<file path="config.mk">
export PLATFORM = ihp-sg13g2
export DESIGN_NAME = data_cache_flat
export DESIGN_NICKNAME = d
export VERILOG_FILES = /design/src/rtl/data_cache_pkg.sv /design/src/rtl/data_cache_if.sv /design/src/rtl/data_cache_line_store.sv /design/src/rtl/data_cache.sv /design/src/flat_wrapper.sv
export SDC_FILE = /design/constraint.sdc
export NUM_CORES = 1
export LEC_CHECK = 0
export BUFFER_PORTS_ARGS = -buffer_cell sg13g2_buf_2
export CAP_MARGIN = 20
export CORE_MARGIN = 20
export CORE_UTILIZATION = 48
export DETAILED_ROUTE_END_ITERATION = 10
export PLACE_DENSITY = 0.7
export SETUP_SLACK_MARGIN = 0.15
export SYNTH_ARGS = -nofsm -noshare
export SYNTH_HDL_FRONTEND = slang
export SYNTH_SLANG_ARGS = --single-unit
</file>
<file path="constraint.sdc">
create_clock -name clk -period 6.8 [get_ports clk]
set_clock_uncertainty 0.05 [all_clocks]
set_input_delay 1.36 -clock clk [delete_from_list [all_inputs] [get_ports clk]]
set_output_delay 1.36 -clock clk [all_outputs]
set_load 0.03 [all_outputs]
</file>
<file path="src/rtl/data_cache_pkg.sv">
// Shared definitions for the data cache: FSM state encoding and default counter width.
package data_cache_pkg;

  typedef enum logic [1:0] {
    ST_IDLE    = 2'd0,
    ST_RD_MISS = 2'd1,
    ST_WR_THRU = 2'd2,
    ST_DONE    = 2'd3
  } state_t;

  localparam int unsigned CNT_W_DEF = 16;

endpackage

</file>
<file path="src/rtl/data_cache_if.sv">
// CPU-side request bus and backing-memory bus of the data cache.
interface data_cache_if #(
  parameter int unsigned ADDR_W = 32,
  parameter int unsigned DATA_W = 16
);
  logic              cpu_rd;
  logic              cpu_wr;
  logic [ADDR_W-1:0] cpu_addr;
  logic [DATA_W-1:0] cpu_wdata;
  logic [DATA_W-1:0] cpu_rdata;
  logic              cpu_stall;
  logic              mem_rd;
  logic              mem_wr;
  logic [ADDR_W-1:0] mem_addr;
  logic [DATA_W-1:0] mem_wdata;
  logic [DATA_W-1:0] mem_rdata;
  logic              mem_ack;

  // Cache side
  modport slave (
    input  cpu_rd, cpu_wr, cpu_addr, cpu_wdata, mem_rdata, mem_ack,
    output cpu_rdata, cpu_stall, mem_rd, mem_wr, mem_addr, mem_wdata
  );

  // CPU / backing-memory side
  modport master (
    output cpu_rd, cpu_wr, cpu_addr, cpu_wdata, mem_rdata, mem_ack,
    input  cpu_rdata, cpu_stall, mem_rd, mem_wr, mem_addr, mem_wdata
  );
endinterface

</file>
<file path="src/rtl/data_cache_line_store.sv">
// Direct-mapped line store: valid/tag/data arrays, combinational lookup, single write port.
module data_cache_line_store #(
  parameter int unsigned ADDR_W = 32,
  parameter int unsigned DATA_W = 16,
  parameter int unsigned LINES  = 16
) (
  input  logic              clk,
  input  logic              rst,
  input  logic [ADDR_W-1:0] i_lk_addr,
  output logic              o_hit,
  output logic [DATA_W-1:0] o_rdata,
  input  logic              i_we,
  input  logic [ADDR_W-1:0] i_wr_addr,
  input  logic [DATA_W-1:0] i_wdata
);
  localparam int unsigned IDX_W = $clog2(LINES);
  localparam int unsigned TAG_W = ADDR_W - IDX_W;

  logic [LINES-1:0]  r_valid;
  logic [TAG_W-1:0]  r_tag  [LINES];
  logic [DATA_W-1:0] r_data [LINES];

  logic [IDX_W-1:0] w_lk_idx;
  logic [TAG_W-1:0] w_lk_tag;
  logic [IDX_W-1:0] w_wr_idx;
  logic [TAG_W-1:0] w_wr_tag;

  assign w_lk_idx = i_lk_addr[IDX_W-1:0];
  assign w_lk_tag = i_lk_addr[ADDR_W-1:IDX_W];
  assign w_wr_idx = i_wr_addr[IDX_W-1:0];
  assign w_wr_tag = i_wr_addr[ADDR_W-1:IDX_W];

  always_ff @(posedge clk or posedge rst) begin
    if (rst) begin
      r_valid <= '0;
    end else if (i_we) begin
      r_valid[w_wr_idx] <= 1'b1;
    end
  end

  // A write hit rewrites the same tag, so fills and write hits share one port.
  always_ff @(posedge clk) begin
    if (i_we) begin
      r_tag[w_wr_idx]  <= w_wr_tag;
      r_data[w_wr_idx] <= i_wdata;
    end
  end

  assign o_hit   = r_valid[w_lk_idx] && (r_tag[w_lk_idx] == w_lk_tag);
  assign o_rdata = r_data[w_lk_idx];

endmodule

</file>
<file path="src/rtl/data_cache.sv">
// Direct-mapped, write-through, no-write-allocate data cache with saturating read hit/miss counters.
module data_cache
  import data_cache_pkg::*;
#(
  parameter int unsigned ADDR_W = 32,
  parameter int unsigned DATA_W = 16,
  parameter int unsigned LINES  = 16,
  parameter int unsigned CNT_W  = CNT_W_DEF
) (
  input  logic             clk,
  input  logic             rst,
  data_cache_if.slave      bus,
  output logic [CNT_W-1:0] hit_cnt,
  output logic [CNT_W-1:0] miss_cnt
);
  state_t r_state, w_next;

  logic              r_mem_rd, r_mem_wr;
  logic [ADDR_W-1:0] r_mem_addr;
  logic [DATA_W-1:0] r_mem_wdata;
  logic [DATA_W-1:0] r_rd_buf;
  logic              r_is_rd;
  logic [CNT_W-1:0]  r_hit_cnt, r_miss_cnt;

  logic              w_hit;
  logic [DATA_W-1:0] w_line_data;
  logic              w_we;
  logic [ADDR_W-1:0] w_wr_addr;
  logic [DATA_W-1:0] w_wdata;
  logic              w_stall;
  logic [DATA_W-1:0] w_rdata;
  logic              w_rd_hit;
  logic              w_rd_miss;

  data_cache_line_store #(
    .ADDR_W (ADDR_W),
    .DATA_W (DATA_W),
    .LINES  (LINES)
  ) u_store (
    .clk       (clk),
    .rst       (rst),
    .i_lk_addr (bus.cpu_addr),
    .o_hit     (w_hit),
    .o_rdata   (w_line_data),
    .i_we      (w_we),
    .i_wr_addr (w_wr_addr),
    .i_wdata   (w_wdata)
  );

  assign w_rd_hit  = (r_state == ST_IDLE) && bus.cpu_rd && !bus.cpu_wr && w_hit;
  assign w_rd_miss = (r_state == ST_IDLE) && bus.cpu_rd && !bus.cpu_wr && !w_hit;

  always_comb begin
    w_next    = r_state;
    w_stall   = 1'b0;
    w_rdata   = '0;
    w_we      = 1'b0;
    w_wr_addr = bus.cpu_addr;
    w_wdata   = bus.cpu_wdata;
    case (r_state)
      ST_IDLE: begin
        if (bus.cpu_wr) begin
          w_stall = 1'b1;
          w_we    = w_hit;
          w_next  = ST_WR_THRU;
        end else if (bus.cpu_rd) begin
          if (w_hit) begin
            w_rdata = w_line_data;
          end else begin
            w_stall = 1'b1;
            w_next  = ST_RD_MISS;
          end
        end
      end
      ST_RD_MISS: begin
        w_stall = 1'b1;
        if (bus.mem_ack) begin
          w_we      = 1'b1;
          w_wr_addr = r_mem_addr;
          w_wdata   = bus.mem_rdata;
          w_next    = ST_DONE;
        end
      end
      ST_WR_THRU: begin
        w_stall = 1'b1;
        if (bus.mem_ack) w_next = ST_DONE;
      end
      ST_DONE: begin
        w_rdata = r_is_rd ? r_rd_buf : '0;
        w_next  = ST_IDLE;
      end
      default: w_next = ST_IDLE;
    endcase
  end

  always_ff @(posedge clk or posedge rst) begin
    if (rst) begin
      r_state     <= ST_IDLE;
      r_mem_rd    <= 1'b0;
      r_mem_wr    <= 1'b0;
      r_mem_addr  <= '0;
      r_mem_wdata <= '0;
      r_rd_buf    <= '0;
      r_is_rd     <= 1'b0;
      r_hit_cnt   <= '0;
      r_miss_cnt  <= '0;
    end else begin
      r_state  <= w_next;
      // Strobes follow the next state so they are registered and mutually exclusive.
      r_mem_rd <= (w_next == ST_RD_MISS);
      r_mem_wr <= (w_next == ST_WR_THRU);
      if ((r_state == ST_IDLE) && (bus.cpu_rd || bus.cpu_wr)) begin
        r_mem_addr <= bus.cpu_addr;
        r_is_rd    <= !bus.cpu_wr;
        if (bus.cpu_wr) r_mem_wdata <= bus.cpu_wdata;
      end
      if ((r_state == ST_RD_MISS) && bus.mem_ack) r_rd_buf <= bus.mem_rdata;
      if (w_rd_hit && (r_hit_cnt != '1))   r_hit_cnt  <= r_hit_cnt + 1'b1;
      if (w_rd_miss && (r_miss_cnt != '1)) r_miss_cnt <= r_miss_cnt + 1'b1;
    end
  end

  assign bus.cpu_stall = w_stall;
  assign bus.cpu_rdata = w_rdata;
  assign bus.mem_rd    = r_mem_rd;
  assign bus.mem_wr    = r_mem_wr;
  assign bus.mem_addr  = r_mem_addr;
  assign bus.mem_wdata = r_mem_wdata;
  assign hit_cnt       = r_hit_cnt;
  assign miss_cnt      = r_miss_cnt;

endmodule

</file>
<file path="src/flat_wrapper.sv">
// flat-port wrapper written by rule: the top's interface ports become plain ports
module data_cache_flat import data_cache_pkg::*;
#(
  parameter int unsigned ADDR_W = 32,
  parameter int unsigned DATA_W = 16,
  parameter int unsigned LINES  = 16,
  parameter int unsigned CNT_W  = CNT_W_DEF
)
  (clk, rst, hit_cnt, miss_cnt, bus_cpu_rd, bus_cpu_wr, bus_cpu_addr, bus_cpu_wdata, bus_mem_rdata, bus_mem_ack, bus_cpu_rdata, bus_cpu_stall, bus_mem_rd, bus_mem_wr, bus_mem_addr, bus_mem_wdata);
  data_cache_if #(.ADDR_W(ADDR_W), .DATA_W(DATA_W)) bus_i ();
  input  logic clk;
  input  logic rst;
  output logic [CNT_W-1:0] hit_cnt;
  output logic [CNT_W-1:0] miss_cnt;
  input wire logic [$bits(bus_i.cpu_rd)-1:0] bus_cpu_rd;
  input wire logic [$bits(bus_i.cpu_wr)-1:0] bus_cpu_wr;
  input wire logic [$bits(bus_i.cpu_addr)-1:0] bus_cpu_addr;
  input wire logic [$bits(bus_i.cpu_wdata)-1:0] bus_cpu_wdata;
  input wire logic [$bits(bus_i.mem_rdata)-1:0] bus_mem_rdata;
  input wire logic [$bits(bus_i.mem_ack)-1:0] bus_mem_ack;
  output wire logic [$bits(bus_i.cpu_rdata)-1:0] bus_cpu_rdata;
  output wire logic [$bits(bus_i.cpu_stall)-1:0] bus_cpu_stall;
  output wire logic [$bits(bus_i.mem_rd)-1:0] bus_mem_rd;
  output wire logic [$bits(bus_i.mem_wr)-1:0] bus_mem_wr;
  output wire logic [$bits(bus_i.mem_addr)-1:0] bus_mem_addr;
  output wire logic [$bits(bus_i.mem_wdata)-1:0] bus_mem_wdata;
  assign bus_i.cpu_rd = bus_cpu_rd;
  assign bus_i.cpu_wr = bus_cpu_wr;
  assign bus_i.cpu_addr = bus_cpu_addr;
  assign bus_i.cpu_wdata = bus_cpu_wdata;
  assign bus_i.mem_rdata = bus_mem_rdata;
  assign bus_i.mem_ack = bus_mem_ack;
  assign bus_cpu_rdata = bus_i.cpu_rdata;
  assign bus_cpu_stall = bus_i.cpu_stall;
  assign bus_mem_rd = bus_i.mem_rd;
  assign bus_mem_wr = bus_i.mem_wr;
  assign bus_mem_addr = bus_i.mem_addr;
  assign bus_mem_wdata = bus_i.mem_wdata;
  data_cache #(.ADDR_W(ADDR_W), .DATA_W(DATA_W), .LINES(LINES), .CNT_W(CNT_W)) u_core (.clk(clk), .rst(rst), .bus(bus_i), .hit_cnt(hit_cnt), .miss_cnt(miss_cnt));
endmodule
</file>
# After elaboration in Yosys (flattened, before gate mapping)
# Memory sizes are Yosys's and may differ from the RTL's.
# Cells that the tools add are included.
[totals] reg_bits=117 mem_bits_rw=704 in_bits=69 output_inout_bits=99 word_cells=69 memories=2
[memory_table] name="u_core.u_store.r_tag" words=16 word_bits=28 read_ports=1 rd_ports_with_merged_regs=0 wr=1 line="data_cache_line_store.sv:20" source="logic [TAG_W-1:0] r_tag [LINES];"
[memory_table] name="u_core.u_store.r_data" words=16 word_bits=16 read_ports=1 rd_ports_with_merged_regs=0 wr=1 line="data_cache_line_store.sv:21" source="logic [DATA_W-1:0] r_data [LINES];"
[op_classes] add_sub_neg=2 magnitude_cmp=3 n_eq_ne=8 mux=27 bitwise=1 reduce_logical=16
[ops] op="$mux W16" n=6
[ops] op="$mux W32" n=2
[ops] op="$add A16 B1 Y16 const B" n=2
[ops] op="$ne A16 B16 Y1 const B" n=2
[ops] op="$pmux W16 S2" n=1
[ops] op="$eq A28 B28 Y1" n=1
[ops] op="$or A16 B16 Y16" n=1
[ops] op="$logic_and A1 B1 Y1" n=10
[ops] op="$lt A4 B5 Y1 const B" n=2
[ops] op="$mux W1" n=9
[ops] op="$mux W2" n=4
[ops] op="$eq A2 B2 Y1 const B" n=3
[ops] op="$pmux W2 S3" n=1
[ops] op="$bmux W1 S4" n=1
[ops] op="$demux W1 S4" n=1
[ops] op="$eq A2 B1 Y1 const B" n=2
[ops] op="$ge A4 B1 Y1 const B" n=1
[ops] op="$pmux W1 S2" n=2
[ops] op="$logic_not A1 Y1" n=2
[ops] op="$logic_not A2 Y1" n=1
[ops] op="$reduce_and A2 Y1" n=1
[ops] op="$reduce_or A2 Y1" n=1
[ops] op="$logic_or A1 B1 Y1" n=1

# Logic depth before layout (Yosys ltp)
# Gate-level depths: netlist of run 1.
[depth] word_depth=8 mapped_depth=18 depth_no_buf=10

# By module
# From an unflattened synthesis of run 1, not the netlist that was laid out.
[hier_totals] cells_unflattened=2653 hier_area_um2=70727.8
[by_module_without_submodules] module="data_cache_line_store" n_inst=1 cells_per_inst=2233 area_each_um2=61701.8 seq_area_each_um2=35271.9
[by_module_without_submodules] module="data_cache" n_inst=1 cells_per_inst=420 area_each_um2=9026.0 seq_area_each_um2=4947.9

# Worst setup path after synthesis of run 1
# No wires, ideal clock.
[synth_timing] path_kind="in2out" startpoint="in bus_cpu_addr[0]" endpoint="out bus_cpu_rdata[10]" t_arrival_ns=3.203 t_required_ns=5.390 setup_slack_ns=2.187 stages=16 path_buffers=6 cell_sequence="buf_16 > buf_16 > buf_16 > mux2_1 > mux4_1 > mux2_1 > nand3_1 > nor4_1 > and4_1 > nand4_1 > or4_1 > buf_4 > nor2_1 > buf_4 > buf_8 > a21o_1"
[synth_via] elab_chain_len=7 elab_cells_between_ends=10 classes_between="1 x eq/ne; 6 x mux; 1 x reduce/logical; 2 x memory"
[synth_lines] item="from (decl)" line="flat_wrapper.sv:17" source="input wire logic [$bits(bus_i.cpu_addr)-1:0] bus_cpu_addr;"
[synth_lines] item="$mem_v2 Z16 W28 / $bmux W1 S4 (equally long branches)"
[synth_lines] item="$eq A28 B28 Y1 / $mux W1 (equally long branches)" line="data_cache_line_store.sv:49" source="assign o_hit = r_valid[w_lk_idx] && (r_tag[w_lk_idx] == w_lk_tag);"
[synth_lines] item="$logic_and A1 B1 Y1" line="data_cache_line_store.sv:49"
[synth_lines] item="$mux W16 (*)" line="data_cache.sv:67" source="if (w_hit) begin"
[synth_lines] item="$mux W16 (*)" line="data_cache.sv:66" source="end else if (bus.cpu_rd) begin"
[synth_lines] item="$mux W16 (*)" line="data_cache.sv:62" source="if (bus.cpu_wr) begin"
[synth_lines] item="$pmux W16 S2 (*)" line="data_cache.sv:60" source="case (r_state)"
[synth_lines] item="to (decl)" line="flat_wrapper.sv:21" source="output wire logic [$bits(bus_i.cpu_rdata)-1:0] bus_cpu_rdata;"
# Mark *: on every way between the ends. The rest lies on a longest branch, timed or not. The select of a mux whose other input is x is not followed.

# Worst setup path in the final report of run 1
[layout_timing] startpoint="in bus_cpu_addr[2]" endpoint="out bus_cpu_rdata[4]"
# The elaborated chain is that of the path after synthesis.

==> results of run 1 <==
kinds of logic after synthesis:
logic type / synth area share (%)
muxes: 31.5
buffers and inverters: 8.14
DFF: 54.4
and+or+nand+nor: 3.77
AOI/OAI and AO/OA: 1.12
other: 0.00981
xor gates and xnor gates: 1.08
tightest hold or removal path: stages, from the launching register on:
cell and delay, ns:
sg13g2_dfrbpq_1 0.17, sg13g2_a21oi_1 0.04, sg13g2_a21oi_1 0.03
flip-flops by register name, summed over array words and instances, names as in the netlist, 16 cells and up:
name	count
u_core.u_store.r_tag	448
u_core.hit_cnt	16
u_core.bus.mem_wdata	16
u_core.miss_cnt	16
u_core.bus.mem_addr	32
u_core.r_rd_buf	16
u_core.u_store.r_data	256
u_core.u_store.r_valid	16
area by class of cell:
type | instances | area (µm²)
sequential | 821 | 40200
fill | 7587 | 69600
multi-input combinational | 1506 | 27700
inverter | 18 | 102
tie | 704 | 5110
timing repair buffer | 510 | 4030
clock buffer | 130 | 5880
path summary, 6_finish.rpt:
path / from / end / depth (start not counted)
worst max-delay path: bus_cpu_addr[2] / bus_cpu_rdata[4] / 17
worst min-delay path: u_core.r_is_rd / u_core.r_is_rd / 2
worst max register to register: u_core.u_store.r_tag[15][18] / u_core.u_store.r_tag[0][14] / 13
worst min register to register: u_core.r_is_rd / u_core.r_is_rd / 2
max in group asynchronous: rst / u_core.bus.mem_addr[29] / 7
min in group asynchronous: rst / u_core.hit_cnt[13] / 2
power by group:
part,switching (mW),total [mW],internal (mW)
registers,0.571,9.38,8.81
clock network,1.43,4.19,2.76
logic,1.05,2.56,1.51
stage by stage:
stage | power, mW | worst slack [ns] | instances
after global placement | 12.0 | 0.698 | 3559
after floorplan | 11.3 | 2.19 | 3341
after global routing | 16.7 | 0.459 | 3689
final | 16.1 | 0.799 | 3689
after CTS | 16.2 | 0.680 | 3689
after detailed placement | 12.0 | 0.692 | 3559
layer usage:
metal	up-vias	track usage (%)
Metal1	11800	-
Metal4	2	0.0311
Metal2	10500	20.6
Metal3	239	16.0
Metal5	-	0
cell usage in the layout (no fill, tap or decap), types with 20 or more instances in the layout:
cell             count
sg13g2_nor2_1       33
sg13g2_nor3_1       22
sg13g2_o21ai_1      26
sg13g2_dfrbpq_1    821
sg13g2_buf_16      129
sg13g2_nand2_1      37
sg13g2_mux4_1      178
sg13g2_buf_1       330
sg13g2_nand3_1      23
sg13g2_a21o_1       20
sg13g2_xnor2_1      34
sg13g2_and2_1       32
sg13g2_xor2_1       21
sg13g2_mux2_1      908
sg13g2_buf_2       180
sg13g2_nand4_1      26
sg13g2_nand2b_1     35
sg13g2_tiehi       704
==> flow_summary.ini, run 1 <==
[power]
leakagePower_nw = 4960
cellPowerDensity_mw_per_mm2 = 194
peakVddDrop_mv = 4.87

[worst_setup_path]
worst-path-buf-inv = 7
crit_required_ns = 5.39
worstSetupStartpointType = input pin
critical_path_peak_fanout = 8
crit_top_cell = sg13g2_buf_2
crit_chain = buf_2, buf_2, buf_1, buf_1, buf_1, mux2_1, or2_1, nand4_1, nand4_1, nor2_1, nor4_1, nand4_1, or4_1, nor2_1, buf_2, a21o_1, buf_2
timing.critical_path.slowest_stage_cell = sg13g2_nor2_1
critPathTopFamily = buffers and inverters
setup.worst_path.class = in2out
critPathMaxStageDelay_ns = 0.44
worst_reg2reg_setup_slack_ns = 3.22
endpoint_kind = output pin
worst_endpoint_data_arrival_time_ns = 4.59

[cells_and_area]
finish.net_count = 3750
signed_area_change_from_the_synthesized_netlist_to_the_final_layout_pct = 12.3
antennaDiodeCount = 0
final_cell_area_mm2 = 0.0830
drive_above_1_share_pct = 9.14
fin_util_pct = 54.4

[run_status]
outcome = finished with violations
failed_checks = max-fanout violations

[route]
initial_detailed_routing_violation_count = 1012
drtPass1Iterations = 5
drt-total-wl_mm = 133
ant_nets = 0
wire_per_inst_um = 36.0
dr.max_layer_used = Metal5
drt-metal2-wl_mm = 66.8
drc_violations_left = 0
routed-via-count = 22600
metal3RoutedLength_mm = 64.0
route.detailed.vias_per_inst = 6.12
route.metal4.wl_mm = 1.75

[clock_network]
ctsResizeCount = 0
clk_pin_slew_worst_paths_ns = 0.02
clock_latency_ns = 0.36
clock_tree_sinks = 821
post-cts-setup-buffers = 0
cts_buffers = 120
tritoncts_clock_tree = built
cts.root.buffer_cell = sg13g2_buf_16
cts.hold.buffers_added = 0
max-clock-path-buffers = 3
h-tree-depth = 4

[sta]
rsz0062_at_grt = false
post_layout_minimum_cycle_time_ns = 6.00
report.final.hold_viol_count = 0
total_neg_setup_slack_ns = 0
holdWs_ns = 0.231
tightest_slew_ns = 0.547
number_of_max_fanout_violations_in_the_final_report = 1
final-max-slew-violation-count = 0
timing.final.setup_violations = 0
max_freq_ghz = 0.167
slew_headroom_pct = 78.2
period_share_pct = 88.2

[logic_synthesis]
synth.avg_cell_area_um2 = 28.0
synthMostInstantiatedCell = sg13g2_mux2_1
post-synth-top-area-cell = sg13g2_dfrbpq_1
synthTopCellsByArea = sg13g2_dfrbpq_1 54%, sg13g2_mux2_1 22%, sg13g2_mux4_1 9.2%
netlist_area_pre_place_mm2 = 0.0740
synth.top_cells.by_count = 908 x sg13g2_mux2_1, 821 x sg13g2_dfrbpq_1, 178 x sg13g2_mux4_1
synth-seq-cells = 821
ys_dominant_reg_cell = sg13g2_dfrbpq_1
synth_top_area_share_pct = 54.4
syn_inst = 2638
ys.warnings.count = 1
synth_cell_type_count = 41
synth_sequential_area_ratio_pct = 54.4

[global_routing]
wire_length_of_the_first_global_routing_pass_mm = 196
initial_antenna_violation_count = 0
grtUsageTotal_pct = 9.07
gr-total-overflow = 0
via_count_of_the_first_global_routing_pass = 24900
grt_start_max_net_pins = 17

[floorplan]
die_x_um = 433
floorplan.die_area_mm2 = 0.187
die_height_um = 433
ioPinCount = 168
floorplan.initialDensity_pct = 48.4
floorplan.core_area_mm2 = 0.153
tap-cell-count = 0
fp_rows = 103

[placement]
portBuffers = 167
gp_routability_congestion = 0.513
postPlaceCellArea_mm2 = 0.0772
hpwl_mm = 99.5

[flow_run]
maxCapViolations = 0

[worst_hold_path]
hold_class = reg2reg
Power figures use the tool's default switching activity.
==> run 2, diff against run 1 <==
--- a/config.mk
+++ b/config.mk
@@ -7,6 +7,7 @@
 export LEC_CHECK = 0
 export BUFFER_PORTS_ARGS = -buffer_cell sg13g2_buf_2
 export CAP_MARGIN = 20
+export CORE_ASPECT_RATIO = 0.5
 export CORE_MARGIN = 20
 export CORE_UTILIZATION = 48
 export DETAILED_ROUTE_END_ITERATION = 10
==> run 2 against run 1 <==
  * The flow still finishes with violations (max-fanout violations)
  * Fmax rose by 0.44%
  * Total power increased by 0.13%
  * Non-clock buffer count decreased by 2
  * Critical path depth shrank 3
  * First-iteration DRC count down 4.6%
  * Die area grew 1.0%
  * Core utilization up 0.59 points
  * Worst hold slack improved by 0.0014 ns
  * Largest power group unchanged
==> flow_summary.ini, run 2 (synthesis results as in run 1) <==
[flow_run]
maxCapViolations = 0

[cells_and_area]
commonest_cells_after_routing_fill_and_taps_aside = 908 x sg13g2_mux2_1, 821 x sg13g2_dfrbpq_1, 704 x sg13g2_tiehi, 331 x sg13g2_buf_1, 178 x sg13g2_mux4_1
largest_register_ffs = 448
signed_area_change_from_the_synthesized_netlist_to_the_final_layout_pct = 12.3
drive_above_1_share_pct = 9.06
layout.cells.most_common = sg13g2_mux2_1
finish.net_count = 3748
multi_input_area_mm2 = 0.0277
final-seq-area_mm2 = 0.0402
registers.top_by_ff_count = u_core.u_store.r_tag
fillCellCount = 7452
antennaDiodeCount = 0

[clock_network]
cts.hold.buffers_added = 0
post-cts-setup-buffers = 0
max-clock-path-buffers = 3
h-tree-depth = 4
tritoncts_clock_tree = built
clock_latency_ns = 0.35
cts_buffers = 120
clk_pin_slew_worst_paths_ns = 0.03
ctsResizeCount = 0
cts.root.buffer_cell = sg13g2_buf_16
clock_tree_sinks = 821

[power]
peakVddDrop_mv = 9.28
cellPowerDensity_mw_per_mm2 = 195
leakagePower_nw = 4860

[run_status]
failed_checks = max-fanout violations
outcome = finished with violations

[global_routing]
gr-total-overflow = 0
grt_util_metal3_pct = 15.3
initial_antenna_violation_count = 0
wire_length_of_the_first_global_routing_pass_mm = 200
via_count_of_the_first_global_routing_pass = 25200
grtUsageTotal_pct = 9.05
globalRoutemetal2Util_pct = 21.4
groute.layer.metal4.usage_pct = 0.00217
grt_start_max_net_pins = 17
top_usage_layer = Metal2

[route]
route.detailed.vias_per_inst = 6.22
initial_detailed_routing_violation_count = 965
metal3RoutedLength_mm = 61.4
routed-via-count = 22900
route.metal4.wl_mm = 1.71
ant_nets = 0
drt-total-wl_mm = 135
drt-metal2-wl_mm = 71.9
drc_violations_left = 0
drtPass1Iterations = 4
wire_per_inst_um = 36.6

[worst_setup_path]
setup.worst_path.class = in2out
worst_endpoint_data_arrival_time_ns = 4.56
worst_reg2reg_setup_slack_ns = 3.38
r2r_cells = 12
worst_r2r_endpoint = u_core.u_store.r_tag[1][1]
worstSetupStartpointType = input pin
r2r-start = u_core.u_store.r_tag[11][19]
endpoint_kind = output pin
crit_required_ns = 5.39
critical_path_peak_fanout = 8

[floorplan]
die_height_um = 318
floorplan.initialDensity_pct = 49.0
tap-cell-count = 0
die_x_um = 595
floorplan.core_area_mm2 = 0.151
fp_rows = 72
ioPinCount = 168
floorplan.die_area_mm2 = 0.189

[sta]
slew_headroom_pct = 74.5
tightest_slew_ns = 0.640
setup_ws_ns = 0.825
post_layout_minimum_cycle_time_ns = 5.97
timing.final.setup_violations = 0
number_of_max_fanout_violations_in_the_final_report = 1
report.final.hold_viol_count = 0
rsz0062_at_grt = false
total_neg_setup_slack_ns = 0
max_freq_ghz = 0.167
final-max-slew-violation-count = 0
period_share_pct = 87.9

[placement]
gp_routability_congestion = 0.476
hpwl_mm = 101
portBuffers = 167
pre_cts_slack_ns = 0.766

[worst_hold_path]
min_path_cells = 1
timing.hold.worst.start = u_core.u_store.r_valid[4]
hold_class = reg2reg
terminating_pin_of_the_worst_hold_path = u_core.u_store.r_valid[4]
-- run 2: worst max-delay path by stage --
| stage | start | end |
|---|---|---|
| 2_1_floorplan | bus_cpu_addr[0] | bus_cpu_rdata[10] |
| 3_3_place_gp | bus_cpu_addr[1] | bus_cpu_rdata[7] |
| 3_5_place_dp | bus_cpu_addr[1] | bus_cpu_rdata[2] |
| 4_1_cts | bus_cpu_addr[1] | bus_cpu_rdata[1] |
| 5_1_grt | bus_cpu_addr[1] | bus_cpu_rdata[2] |
| 6_report | bus_cpu_addr[1] | bus_cpu_rdata[2] |
-- run 2: layer usage --
metal   share of wire, %  vias up
Metal5            0.0081        -
Metal4               1.3        4
Metal3                45      262
Metal2                53    10800
Metal1                 -    11800
-- run 2: final cells by class --
class                      count  area share, %
inverter                      18          0.122
timing repair buffer         508           4.83
tie                          704           6.15
sequential                   821           48.4
clock buffer                 130           7.08
multi-input combinational   1506           33.4
-- run 2: power breakdown --
part / switching (mW) / internal [mW]
Sequential: 0.595 / 8.81
Combinational: 1.06 / 1.51
Clock: 1.42 / 2.76
-- run 2: critical path, stage by stage --
cell,delay (ns)
sg13g2_buf_2,0.15
sg13g2_buf_1,0.25
sg13g2_buf_1,0.23
sg13g2_mux4_1,0.18
sg13g2_mux2_1,0.12
sg13g2_mux2_1,0.12
sg13g2_xor2_1,0.10
sg13g2_nor3_1,0.23
sg13g2_nand4_1,0.48
sg13g2_or4_1,0.45
sg13g2_nor2_1,0.25
sg13g2_buf_1,0.32
sg13g2_a21o_1,0.19
sg13g2_buf_2,0.12
-- run 2: metrics by stage --
step	instances	hold slack, ns	area, µm²	util [%]	power [mW]
2_1_floorplan	3341	0.210	79100	-	11.3
5_1_grt	3687	0.239	83000	55.0	16.7
4_1_cts	3687	0.232	83000	55.0	16.2
6_report	3687	0.232	83000	55.0	16.2
3_5_place_dp	3557	0.226	77100	51.1	12.0
3_3_place_gp	3557	0.223	77100	51.1	11.9
==> run 3, diff against run 2 <==
--- a/config.mk
+++ b/config.mk
@@ -5,13 +5,14 @@
 export SDC_FILE = /design/constraint.sdc
 export NUM_CORES = 1
 export LEC_CHECK = 0
+export ABC_AREA = 1
 export BUFFER_PORTS_ARGS = -buffer_cell sg13g2_buf_2
 export CAP_MARGIN = 20
 export CORE_ASPECT_RATIO = 0.5
 export CORE_MARGIN = 20
 export CORE_UTILIZATION = 48
 export DETAILED_ROUTE_END_ITERATION = 10
-export PLACE_DENSITY = 0.7
+export PLACE_DENSITY = 0.69
 export SETUP_SLACK_MARGIN = 0.15
 export SYNTH_ARGS = -nofsm -noshare
 export SYNTH_HDL_FRONTEND = slang
==> run 3 against run 2 <==
  * The flow still finishes with violations (max-fanout violations)
  * Largest cell class unchanged
  * Register-to-register slack lost 0.08 ns
  * Critical path depth increased by 9
  * Die area grew 17%
  * Fmax increased by 0.84%
  * Worst hold slack better by 0.0011 ns
  * Critical endpoint is now bus_cpu_rdata[10]
  * Sequential share of layout area down 6.4 points
  * Combinational power up 34%
==> flow_summary.ini, run 3 <==
[floorplan]
die_height_um = 343
tap-cell-count = 0
die_x_um = 646
floorplan.die_area_mm2 = 0.222
fp_rows = 79
floorplan.core_area_mm2 = 0.181
ioPinCount = 168
floorplan.initialDensity_pct = 48.7

[clock_network]
post-cts-setup-buffers = 0
cts_buffers = 120
clock_tree_sinks = 821
h-tree-depth = 4
clk_pin_slew_worst_paths_ns = 0.02
tritoncts_clock_tree = built
ctsResizeCount = 0
max-clock-path-buffers = 3
cts.hold.buffers_added = 0
clock_latency_ns = 0.38
cts.root.buffer_cell = sg13g2_buf_16

[logic_synthesis]
synth_cell_type_count = 33
synth.top_cells.by_count = 1157 x sg13g2_nand2_1, 1133 x sg13g2_nand3_1, 831 x sg13g2_nand2_2
ys_dominant_reg_cell = sg13g2_dfrbpq_1
post-synth-top-area-cell = sg13g2_dfrbpq_1
netlist_area_pre_place_mm2 = 0.0882
synthMostInstantiatedCell = sg13g2_nand2_1
ys.warnings.count = 1
synth-seq-cells = 821
syn_inst = 5664
synth_sequential_area_ratio_pct = 45.6
synthTopCellsByArea = sg13g2_dfrbpq_1 46%, sg13g2_nand3_1 12%, sg13g2_nand2_2 10%
synth_top_area_share_pct = 45.6
synth.avg_cell_area_um2 = 15.6

[cells_and_area]
layout.cells.most_common = sg13g2_nand2_1
antennaDiodeCount = 0
commonest_cells_after_routing_fill_and_taps_aside = 1157 x sg13g2_nand2_1, 1133 x sg13g2_nand3_1, 831 x sg13g2_nand2_2, 821 x sg13g2_dfrbpq_1, 704 x sg13g2_tiehi
final_cell_area_mm2 = 0.0956
finish.net_count = 6892
layoutNonFillerInstCount = 6831
registers.top_by_ff_count = u_core.u_store.r_tag
largest_register_ffs = 448
signed_area_change_from_the_synthesized_netlist_to_the_final_layout_pct = 8.38
drive_above_1_share_pct = 17.4

[route]
route.detailed.vias_per_inst = 6.06
wire_per_inst_um = 31.5
initial_detailed_routing_violation_count = 2917
drtPass1Iterations = 5
drc_violations_left = 0
routed-via-count = 41400
drt-total-wl_mm = 215
ant_nets = 0

[sta]
setup_ws_ns = 0.876
timing.final.setup_violations = 0
slew_headroom_pct = 69.3
total_neg_setup_slack_ns = 0
tightest_slew_ns = 0.770
holdWs_ns = 0.233
rsz0062_at_grt = false
final-max-slew-violation-count = 0
max_freq_ghz = 0.169
report.final.hold_viol_count = 0
post_layout_minimum_cycle_time_ns = 5.92
number_of_max_fanout_violations_in_the_final_report = 1
period_share_pct = 87.1

[placement]
dpl.cell_count = 6701
postPlaceCellArea_mm2 = 0.0897
gp_routability_congestion = 0.515
hpwl_mm = 165
pre_cts_slack_ns = 0.846
portBuffers = 167

[worst_setup_path]
critical_path_peak_fanout = 8
worstSetupStartpointType = input pin
r2r_cells = 15
worst_reg2reg_setup_slack_ns = 3.30
worst_endpoint_data_arrival_time_ns = 4.51
crit_required_ns = 5.39
endpoint_kind = output pin
setup.worst_path.class = in2out

[global_routing]
grt_start_max_net_pins = 17
via_count_of_the_first_global_routing_pass = 40500
gr-total-overflow = 0
wire_length_of_the_first_global_routing_pass_mm = 315
grtUsageTotal_pct = 12.2
initial_antenna_violation_count = 0

[run_status]
outcome = finished with violations
failed_checks = max-fanout violations

[power]
cellPowerDensity_mw_per_mm2 = 182
peakVddDrop_mv = 7.96
leakagePower_nw = 5820

[flow_run]
maxCapViolations = 0

[worst_hold_path]
hold_class = reg2reg
min_path_cells = 2
run 3: cell count changes after synthesis, moves of 245 or more:
cell,change
sg13g2_nand2_1,+1120
sg13g2_nand3_1,+1110
sg13g2_mux2_1,-904
sg13g2_nand2_2,+829
sg13g2_inv_1,+270
sg13g2_o21ai_1,+245
run 3: area by class of cell:
type / count / area [µm²]
Timing Repair Buffer: 864 / 6630
Clock buffer: 130 / 5880
Multi-Input combinational cell: 4021 / 36100
Inverter: 291 / 1610
Sequential cell: 821 / 40200
Tie cell: 704 / 5110
Fill cell: 10300 / 85300
run 3: cell families (layout without fill, tap and decap cells):
family          after synthesis  in the layout  share of synthesized area, %
compound gates              469            469                          4.87
xor+xnor                     32             32                         0.527
buf+inv                     821           1285                          13.4
flops                       821            821                          45.6
mux                           4              4                        0.0823
other cells                   1            704                       0.00823
simple gates               3516           3516                          35.5
run 3: per-stage QoR:
step                      power [mW]  util, %
after floorplan                 12.3        -
after global placement          12.9     49.6
after detailed placement        13.1     49.6
after CTS                       17.3     52.8
after global routing            18.0     52.8
final                           17.4     52.8
run 3: path summary, 6_finish.rpt:
path                                                      to                         from
max in group asynchronous                u_core.r_rd_buf[10]                          rst
worst min-delay path             u_core.u_store.r_tag[2][11]  u_core.u_store.r_tag[2][11]
worst max register to register  u_core.u_store.r_tag[12][17]            u_core.r_state[0]
worst min register to register   u_core.u_store.r_tag[2][11]  u_core.u_store.r_tag[2][11]
worst max-delay path                       bus_cpu_rdata[10]              bus_cpu_addr[2]
min in group asynchronous             u_core.bus.mem_addr[7]                          rst
run 3: worst max-delay path: stages:
cell             delay (ns)
sg13g2_buf_2           0.22
sg13g2_buf_1           0.17
sg13g2_buf_1           0.19
sg13g2_buf_1           0.21
sg13g2_buf_1           0.19
sg13g2_buf_1           0.18
sg13g2_nor2_1          0.07
sg13g2_nand3b_1        0.12
sg13g2_nand3_1         0.07
sg13g2_nand3_1         0.15
sg13g2_nand2_1         0.07
sg13g2_nor2_1          0.11
sg13g2_nor2b_2         0.09
sg13g2_nand2_1         0.07
sg13g2_nor2_2          0.08
sg13g2_nand2_2         0.07
sg13g2_nor2_2          0.07
sg13g2_nand2_2         0.13
sg13g2_inv_2           0.10
sg13g2_nand2_1         0.29
sg13g2_buf_1           0.22
sg13g2_o21ai_1         0.14
sg13g2_buf_2           0.15
run 3: report_power, final:
part,switching [mW],internal [mW]
Combinational,2.16,1.26
Clock,1.51,2.76
Sequential,0.728,8.97
Total,4.41,13.0
run 3: routing by layer:
| metal | routed length (µm) | vias to the layer above | track usage, % |
|---|---|---|---|
| Metal1 | - | 20400 | - |
| Metal2 | 106000 | 19200 | 29.0 |
| Metal3 | 96400 | 1685 | 20.0 |
| Metal4 | 12500 | 41 | 0.755 |
| Metal5 | 444 | - | 0.0182 |
